`config.mk`:
```
export PLATFORM = ihp-sg13g2
export DESIGN_NAME = area_sqrt_flat
export DESIGN_NICKNAME = d
export VERILOG_FILES = /design/src/rtl/area_sqrt_if.sv /design/src/rtl/area_sqrt.sv /design/src/flat_wrapper.sv
export SDC_FILE = /design/constraint.sdc
export NUM_CORES = 1
export LEC_CHECK = 0
export ABC_CLOCK_PERIOD_IN_PS = 2250
export BUFFER_PORTS_ARGS = -buffer_cell sg13g2_buf_4
export CELL_PAD_IN_SITES_DETAIL_PLACEMENT = 0
export CELL_PAD_IN_SITES_GLOBAL_PLACEMENT = 1
export CORE_ASPECT_RATIO = 2
export CORE_MARGIN = 17
export CORE_UTILIZATION = 50
export DETAILED_ROUTE_END_ITERATION = 8
export PLACE_DENSITY_LB_ADDON = 0.12
export REMOVE_ABC_BUFFERS = 1
export SKIP_LAST_GASP = 1
export SYNTH_ARGS = -nofsm -noshare
export SYNTH_HDL_FRONTEND = slang
export SYNTH_SLANG_ARGS = --single-unit
```
`constraint.sdc`:
```
create_clock -name clock -period 2.25 [get_ports clock]
set_input_delay 0.3375 -clock clock [delete_from_list [all_inputs] [get_ports clock]]
set_output_delay 0.3375 -clock clock [all_outputs]
set_load 0.02 [all_outputs]
```
`src/rtl/area_sqrt_if.sv`:
```
// Handshake bundle for area_sqrt: area in from the multiplier stage over
// /dav-rfd, root and remainder out to the consumer over /dav-rfd.
interface area_sqrt_if #(
    parameter int W_IN  = 16,
    parameter int W_OUT = W_IN / 2
);
    logic [W_IN-1:0]  data_in;
    logic             dav_in_;
    logic             rfd_in;
    logic [W_OUT-1:0] data_out;
    logic [W_OUT:0]   rem_out;
    logic             dav_out_;
    logic             rfd_out;

    // slave: the sqrt block itself
    modport slave (
        input  data_in, dav_in_, rfd_out,
        output rfd_in, data_out, rem_out, dav_out_
    );

    // master: producer plus consumer environment around the block
    modport master (
        output data_in, dav_in_, rfd_out,
        input  rfd_in, data_out, rem_out, dav_out_
    );
endinterface

```
`src/rtl/area_sqrt.sv`:
```
// Bit-serial restoring integer square root of a W_IN-bit area, one root bit
// per clock, with /dav-rfd handshakes on both sides.
module area_sqrt #(
    parameter int W_IN  = 16,
    parameter int W_OUT = W_IN / 2
) (
    input  logic       clock,
    input  logic       reset_,
    area_sqrt_if.slave bus
);
    localparam int CNT_W = $clog2(W_OUT + 1);

    typedef enum logic [1:0] {S0, S1, S2, S3} state_t;

    state_t             state_q, state_d;
    logic [W_IN-1:0]    rad_q, rad_d;
    logic [W_OUT+1:0]   rem_q, rem_d;
    logic [W_OUT-1:0]   root_q, root_d;
    logic [CNT_W-1:0]   count_q, count_d;
    logic               rfd_in_q, rfd_in_d;
    logic               dav_out_q, dav_out_d;
    logic [W_OUT-1:0]   data_out_q, data_out_d;
    logic [W_OUT:0]     rem_out_q, rem_out_d;

    logic [W_OUT+1:0]   t, d, rem_step;
    logic [W_OUT-1:0]   root_step;
    logic               ge;

    // One restoring step: bring down two radicand bits, try subtracting 4*root+1.
    always_comb begin
        t         = (rem_q << 2) | {{W_OUT{1'b0}}, rad_q[W_IN-1 -: 2]};
        d         = {root_q, 2'b01};
        ge        = (t >= d);
        rem_step  = ge ? (t - d) : t;
        root_step = {root_q[W_OUT-2:0], ge};
    end

    always_comb begin
        state_d    = state_q;
        rad_d      = rad_q;
        rem_d      = rem_q;
        root_d     = root_q;
        count_d    = count_q;
        rfd_in_d   = rfd_in_q;
        dav_out_d  = dav_out_q;
        data_out_d = data_out_q;
        rem_out_d  = rem_out_q;
        case (state_q)
            S0: begin
                if (!bus.dav_in_) begin
                    rad_d    = bus.data_in;
                    rem_d    = '0;
                    root_d   = '0;
                    count_d  = CNT_W'(W_OUT);
                    rfd_in_d = 1'b0;
                    state_d  = S1;
                end
            end
            S1: begin
                rem_d   = rem_step;
                root_d  = root_step;
                rad_d   = rad_q << 2;
                count_d = count_q - CNT_W'(1);
                if (count_q == CNT_W'(1)) begin
                    data_out_d = root_step;
                    rem_out_d  = (W_OUT + 1)'(rem_step);
                    state_d    = S2;
                end
            end
            S2: begin
                if (bus.rfd_out) begin
                    dav_out_d = 1'b0;
                    state_d   = S3;
                end
            end
            S3: begin
                // Both sides must have closed their handshakes before re-arming.
                if (bus.dav_in_ && !bus.rfd_out) begin
                    dav_out_d = 1'b1;
                    rfd_in_d  = 1'b1;
                    state_d   = S0;
                end
            end
            default: state_d = S0;
        endcase
    end

    always_ff @(posedge clock) begin
        if (!reset_) begin
            state_q    <= S0;
            rfd_in_q   <= 1'b1;
            dav_out_q  <= 1'b1;
            data_out_q <= '0;
            rem_out_q  <= '0;
            count_q    <= '0;
        end else begin
            state_q    <= state_d;
            rfd_in_q   <= rfd_in_d;
            dav_out_q  <= dav_out_d;
            data_out_q <= data_out_d;
            rem_out_q  <= rem_out_d;
            count_q    <= count_d;
        end
    end

    // Working datapath registers carry no meaning outside S1, so no reset.
    always_ff @(posedge clock) begin
        rad_q  <= rad_d;
        rem_q  <= rem_d;
        root_q <= root_d;
    end

    assign bus.rfd_in   = rfd_in_q;
    assign bus.dav_out_ = dav_out_q;
    assign bus.data_out = data_out_q;
    assign bus.rem_out  = rem_out_q;
endmodule

```
`src/flat_wrapper.sv`:
```
// flat-port wrapper written by rule: the top's interface ports become plain ports
module area_sqrt_flat 
#(
    parameter int W_IN  = 16,
    parameter int W_OUT = W_IN / 2
)
  (clock, reset_, bus_data_in, bus_dav_in_, bus_rfd_out, bus_rfd_in, bus_data_out, bus_rem_out, bus_dav_out_);
  area_sqrt_if #(.W_IN(W_IN), .W_OUT(W_OUT)) bus_i ();
  input  logic clock;
  input  logic reset_;
  input wire logic [$bits(bus_i.data_in)-1:0] bus_data_in;
  input wire logic [$bits(bus_i.dav_in_)-1:0] bus_dav_in_;
  input wire logic [$bits(bus_i.rfd_out)-1:0] bus_rfd_out;
  output wire logic [$bits(bus_i.rfd_in)-1:0] bus_rfd_in;
  output wire logic [$bits(bus_i.data_out)-1:0] bus_data_out;
  output wire logic [$bits(bus_i.rem_out)-1:0] bus_rem_out;
  output wire logic [$bits(bus_i.dav_out_)-1:0] bus_dav_out_;
  assign bus_i.data_in = bus_data_in;
  assign bus_i.dav_in_ = bus_dav_in_;
  assign bus_i.rfd_out = bus_rfd_out;
  assign bus_rfd_in = bus_i.rfd_in;
  assign bus_data_out = bus_i.data_out;
  assign bus_rem_out = bus_i.rem_out;
  assign bus_dav_out_ = bus_i.dav_out_;
  area_sqrt #(.W_IN(W_IN), .W_OUT(W_OUT)) u_core (.clock(clock), .reset_(reset_), .bus(bus_i));
endmodule
```
==> impl_metrics.ini, run 1 <==
[run_status]
outcome = complete, but fails checks
violations = fanout limit

[floorplan]
num_rows = 38
start_util_pct = 52.2
io_pins = 39
die_w_um = 108
core_area_mm2 = 0.0106
dieArea_mm2 = 0.0198
die_h_um = 183
tap_cells = 0

[layout]
layout-drive-gt1-share_pct = 12.1
nFillCells = 551
fin_nets = 494
multiInputGateArea_mm2 = 0.00247
layout-area-overhead-vs-synth_pct = 32.0
layout_common_cells = dfrbpq_1 (57), tiehi (57), nand2_1 (50)
regArea_mm2 = 0.00279
fin_cells = 479
diodes = 0

[worst_setup_path]
critical_path_class = flip-flop to flip-flop
worst_r2r_path_depth = 8
crit_required_ns = 2.41
r2r_end = u_core.rem_q[2]
path_cells = nor3_1, a221oi_1, a221oi_1, o21ai_1, buf_1, nand2_1, xor2_1, o21ai_1
endpoint_kind = flip-flop
worst-r2r-setup-slack_ns = 0.41
max_stage_delay_ns = 0.29
reg2reg_from = u_core.rad_q[14]
crit_fanout = 8
arrival_ns = 2.00
cpMaxStageDelayCell = a221oi_1
path_buf_inv = 1
start_kind = flip-flop
crit_family = compound AO/OA/AOI/OAI gates

[clocking]
h-tree-depth = 4
cts_tree = built
cts_setup_buffers = 0
clock_path_buffers = 2
clock-root-buffer = buf_8
ctsResizeCount = 0
clock-sinks = 57
insertion_delay_ns = 0.29
hold_buffers = 0
numCtsBuffers = 17
clk_pin_slew_ns = 0.03

[logic_synthesis]
ys_warn_count = 1
ys.flop_type = dfrbpq_1
syn_inst = 357
ys_types = 30
synth-seq-cells = 57
synth.avg_cell_area_um2 = 15.5
ys_seq_area_share_pct = 50.4
synthesis.area_mm2 = 0.00554

[place]
dp_hpwl_um = 8320
gp_congestion = 0.492
post-place-cells = 455
io_buffers = 38
place_ws_ns = 0.453

[sta]
finClkSkew_ns = 0.00823
post-route-period-util_pct = 81.6
relSlewSlack_pct = 85.3
max_freq_ghz = 0.544
fin_ws_ns = 0.413
tightest_slew_ns = 0.368
drv_fanout = 1
final.setup.tns_ns = 0
finalHoldViolCount = 0
finalSetupViolations = 0
hold_ws_ns = 0.223
rsz0062_at_grt = false
period_needed_ns = 1.84
drv_slew = 0

[pwr]
power_density_mw_per_mm2 = 510
ir_worst_vdd_v = 0.00687
power_leakage_nw = 251

[global_routing]
grt_remaining_overflow = 0
grt_first_pass_wirelength_um = 17500
antenna_found_initial = 0
grt_max_degree = 17
grt_usage_pct = 8.23
grt_pass1_vias = 2669

[route]
drc = 0
first_pass_iters = 6
routed_via_density = 5.67
vias = 2716
wl_per_cell_um = 22.4
drt-total-wl_um = 10700
ant_nets = 0
drtIter0Drc = 126

[worst_hold_path]
hold_class = input port to flip-flop
min_from = reset_
whs_path_depth = 2
min_to = u_core.bus.rem_out[0]

[flow_run]
max-cap-violations = 0
## metrics by stage
| stage | util [%] | total power [mW] | cell area, µm² |
|---|---|---|---|
| 3_3_place_gp | 61.4 | 2.25 | 6520 |
| 2_1_floorplan | - | 2.07 | 5790 |
| 3_5_place_dp | 61.4 | 2.27 | 6520 |
| 5_1_grt | 68.8 | 3.90 | 7310 |
| 6_report | 68.8 | 3.73 | 7310 |
| 4_1_cts | 68.8 | 3.75 | 7310 |
## worst max path at each step
stage | startpoint | to | cells past startpoint
detailed placement | u_core.rad_q[14] | u_core.rem_q[2] | 8
global route | u_core.rad_q[14] | u_core.bus.rem_out[0] | 8
floorplan | u_core.state_q[0] | u_core.bus.rem_out[6] | 5
global placement | u_core.rad_q[14] | u_core.bus.rem_out[6] | 7
CTS | u_core.rad_q[14] | u_core.bus.rem_out[0] | 8
finish | u_core.rad_q[14] | u_core.rem_q[2] | 8
## Yosys cell counts, types with 8 or more instances
cell type  number  share of area [%]
o21ai_1        45                7.4
inv_1          20                2.0
a21oi_1        34                5.6
buf_1          20                2.6
nand2_1        50                6.6
nor2_1         17                2.2
nand2b_1        8                1.3
and2_1         24                3.9
nand3_1         8                1.3
xnor2_1         8                2.1
dfrbpq_1       57                 50
a22oi_1        14                2.7
## layer usage
layer   vias up  wire (µm)  global-route usage (%)
Metal3       91       3700                    9.74
Metal5        -          0                       0
Metal2     1159       6240                    24.5
Metal1     1466          -                       -
Metal4        0        786                    1.02
## layout make-up
cell class	instances	area share [%]
Inverter	20	1.49
Clock inverter	7	0.521
Clock buffer	17	10.3
Multi-Input combinational cell	258	33.9
Tie cell	57	5.66
Timing Repair Buffer	63	10.0
Sequential cell	57	38.2
## flip-flops by register name, summed over array words and instances (netlist names)
signal and count:
u_core.rad_q 16, u_core.bus.rem_out 9, u_core.bus.data_out 8, u_core.rem_q 8, u_core.root_q 8, u_core.count_q 4
u_core.state_q 2, u_core.bus.dav_out_ 1, u_core.bus.rfd_in 1
## cells by family after synthesis
| kind of cell | after synthesis | synth area share [%] |
|---|---|---|
| AO/OA/AOI/OAI | 105 | 18.7 |
| XOR/XNOR | 10 | 2.62 |
| buffers and inverters | 41 | 4.75 |
| flip-flops | 57 | 50.4 |
| multiplexers | 6 | 1.97 |
| other | 1 | 0.131 |
| AND/OR/NAND/NOR | 137 | 21.4 |
## power breakdown
group,internal (mW),switching [mW],total (mW)
clock network,1.07,0.392,1.46
registers,1.54,0.0840,1.63
logic,0.259,0.378,0.637
total,2.87,0.854,3.73
No activity file was read; power rests on OpenSTA's default activity.
==> inputs of run 2 (changes only) <==
--- a/config.mk
+++ b/config.mk
@@ -5,13 +5,14 @@
 export SDC_FILE = /design/constraint.sdc
 export NUM_CORES = 1
 export LEC_CHECK = 0
-export ABC_CLOCK_PERIOD_IN_PS = 2250
+export ABC_AREA = 1
+export ABC_CLOCK_PERIOD_IN_PS = 1700
 export BUFFER_PORTS_ARGS = -buffer_cell sg13g2_buf_4
 export CELL_PAD_IN_SITES_DETAIL_PLACEMENT = 0
 export CELL_PAD_IN_SITES_GLOBAL_PLACEMENT = 1
 export CORE_ASPECT_RATIO = 2
 export CORE_MARGIN = 17
-export CORE_UTILIZATION = 50
+export CORE_UTILIZATION = 45
 export DETAILED_ROUTE_END_ITERATION = 8
 export PLACE_DENSITY_LB_ADDON = 0.12
 export REMOVE_ABC_BUFFERS = 1
==> constraint.sdc (replaced) <==
create_clock -name clock -period 1.7 [get_ports clock]
set_input_delay 0.255 -clock clock [delete_from_list [all_inputs] [get_ports clock]]
set_output_delay 0.255 -clock clock [all_outputs]
set_load 0.02 [all_outputs]
==> impl_metrics.ini, run 2 <==
[route]
drt-total-wl_um = 9010
wl_per_cell_um = 19.4
routed_via_density = 5.05
routed-wl-metal4_um = 208
ant_nets = 0
drc = 0
first_pass_iters = 4
vias = 2349
top_layer_used = Metal4
wirelength_metal2_um = 5880
wl_metal3_um = 2920
drtIter0Drc = 134

[place]
gp_congestion = 0.469
dp_hpwl_um = 7170
dpl_cell_area_mm2 = 0.00618
io_buffers = 38
place_ws_ns = 0.144

[sta]
finClkSkew_ns = 0.00667
post-route-period-util_pct = 92.1
period_needed_ns = 1.57
fin_ws_ns = 0.134
rsz0062_at_grt = false
finalHoldViolCount = 0
hold_ws_ns = 0.131
finalSetupViolations = 0
relSlewSlack_pct = 86.6
drv_slew = 0
max_freq_ghz = 0.639
tightest_slew_ns = 0.336
drv_fanout = 1

[pwr]
ir_worst_vdd_v = 0.00986
power_leakage_nw = 295
power_density_mw_per_mm2 = 886

[worst_setup_path]
crit_fanout = 8
critical_path_class = flip-flop to flip-flop
path_buf_inv = 1
arrival_ns = 1.73
crit_required_ns = 1.86
path_cells = nor2_2, o21ai_1, nand2_1, nand2_2, nand2_2, nand2_2, nand2_2, nand2_2, nand2_2, nand2_2, nand2_2, nand2_2, nand2_2, nand2_2, buf_4, o21ai_1, a21oi_1
crit_family = simple AND/OR/NAND/NOR gates
cpMostUsedCell = nand2_2
cpMaxStageDelayCell = dfrbpq_1
max_stage_delay_ns = 0.20
endpoint_kind = flip-flop
start_kind = flip-flop

[logic_synthesis]
yosysMostFrequentCell = o21ai_1
ys_warn_count = 1
synth.avg_cell_area_um2 = 15.5
synth.area.top_cells = dfrbpq_1 (54%), o21ai_1 (11%), a21oi_1 (7.1%), nand2_1 (6.4%), inv_1 (3.7%)
ys.flop_type = dfrbpq_1
ys_types = 22
ys_seq_area_share_pct = 54.5
synth-seq-cells = 57
syn_inst = 330
synth.top_cells.by_count = o21ai_1 (60), dfrbpq_1 (57), nand2_1 (45)
synth_top_area_share_pct = 54.5
synthesis.area_mm2 = 0.00513
synth_top_area_cell = dfrbpq_1

[layout]
largest_reg_flops = 16
max_flop_register = u_core.rad_q
nFillCells = 595
layout-drive-gt1-share_pct = 15.3
layout-area-overhead-vs-synth_pct = 36.3
final_common_cell = o21ai_1
diodes = 0
fin_nets = 480
stdcell_area_mm2 = 0.00699
layout_common_cells = o21ai_1 (60), dfrbpq_1 (57), tiehi (57)

[global_routing]
grt_max_degree = 17
grt_remaining_overflow = 0
grt_first_pass_wirelength_um = 14700
antenna_found_initial = 0
grt_pass1_vias = 2388
grt_usage_pct = 6.91

[clocking]
insertion_delay_ns = 0.29
h-tree-depth = 4
hold_buffers = 0
clock-root-buffer = buf_8
cts_tree = built
clock_path_buffers = 2
numCtsBuffers = 17
clk_pin_slew_ns = 0.03
clock-sinks = 57

[worst_hold_path]
hold_class = input port to flip-flop

[floorplan]
die_h_um = 185
tap_cells = 0
core_area_mm2 = 0.0110
io_pins = 39
die_w_um = 109
start_util_pct = 46.4
num_rows = 39
dieArea_mm2 = 0.0202

[flow_run]
max-cap-violations = 0

[run_status]
outcome = complete, but fails checks
violations = fanout limit
## run 2: cell count changes after synthesis, moves of 5 or more
cell / previous run / this run
and2_1: 24 / 0
inv_1: 20 / 35
o21ai_1: 45 / 60
a22oi_1: 14 / 0
nand2_2: 0 / 12
buf_1: 20 / 12
a221oi_1: 7 / 0
a21oi_1: 34 / 40
mux2_1: 6 / 0
a21o_1: 5 / 0
nand2_1: 50 / 45
nor2_1: 17 / 22
## run 2: stage by stage
stage                     std cells  power [mW]  TNS [ns]  util [%]
final                           465        6.19         0      63.3
after global routing            465        6.56         0      63.3
after CTS                       462        6.22         0      63.1
after detailed placement        438        4.26         0      56.0
after global placement          438        4.24         0      56.0
after floorplan                 373        3.70    -10.11         -
## run 2: worst min-delay path, cell delays in order
cell     delay [ns]
buf_4          0.06
nand2_1        0.04
o21ai_1        0.04
## run 2: routing by layer
layer | vias to the layer above | GRT usage [%]
Metal4 | 0 | 0
Metal2 | 978 | 21.8
Metal5 | - | 0
Metal1 | 1338 | -
Metal3 | 33 | 7.94
## run 2: power breakdown
group	internal (mW)	switching [mW]
registers	2.36	0.170
logic	0.691	1.04
clock network	1.42	0.510
## run 2: worst paths after layout
kind	startpoint	endpoint	slack, ns	cells past startpoint
min reg2reg	u_core.bus.data_out[4]	u_core.bus.data_out[4]	0.29	2
max	u_core.rad_q[15]	u_core.bus.rem_out[2]	0.13	17
min	bus_data_in[0]	u_core.rad_q[0]	0.13	3
max reg2reg	u_core.rad_q[15]	u_core.bus.rem_out[2]	0.13	17
## run 2: layout make-up
class | count | area [µm²] | share of cell area [%]
flip-flops and latches | 57 | 2790 | 40.0
multi-input cells | 223 | 2010 | 28.8
repair buffers | 68 | 777 | 11.1
clock buffers | 17 | 749 | 10.7
tie cells | 57 | 414 | 5.92
inverters | 36 | 201 | 2.88
clock inverters | 7 | 38.1 | 0.545
## run 2: logic make-up after synthesis
family,synth area share [%]
simple gates,17.6
flops,54.5
compound gates,17.7
xor+xnor,3.96
buf+inv,6.09
other cells,0.142
## run 2: repair_timing
item | 4_1_cts | 5_1_grt
gates resized for setup | 0 | 0
endpoints found under the setup margin | 0 | 4
setup buffers | 0 | 3
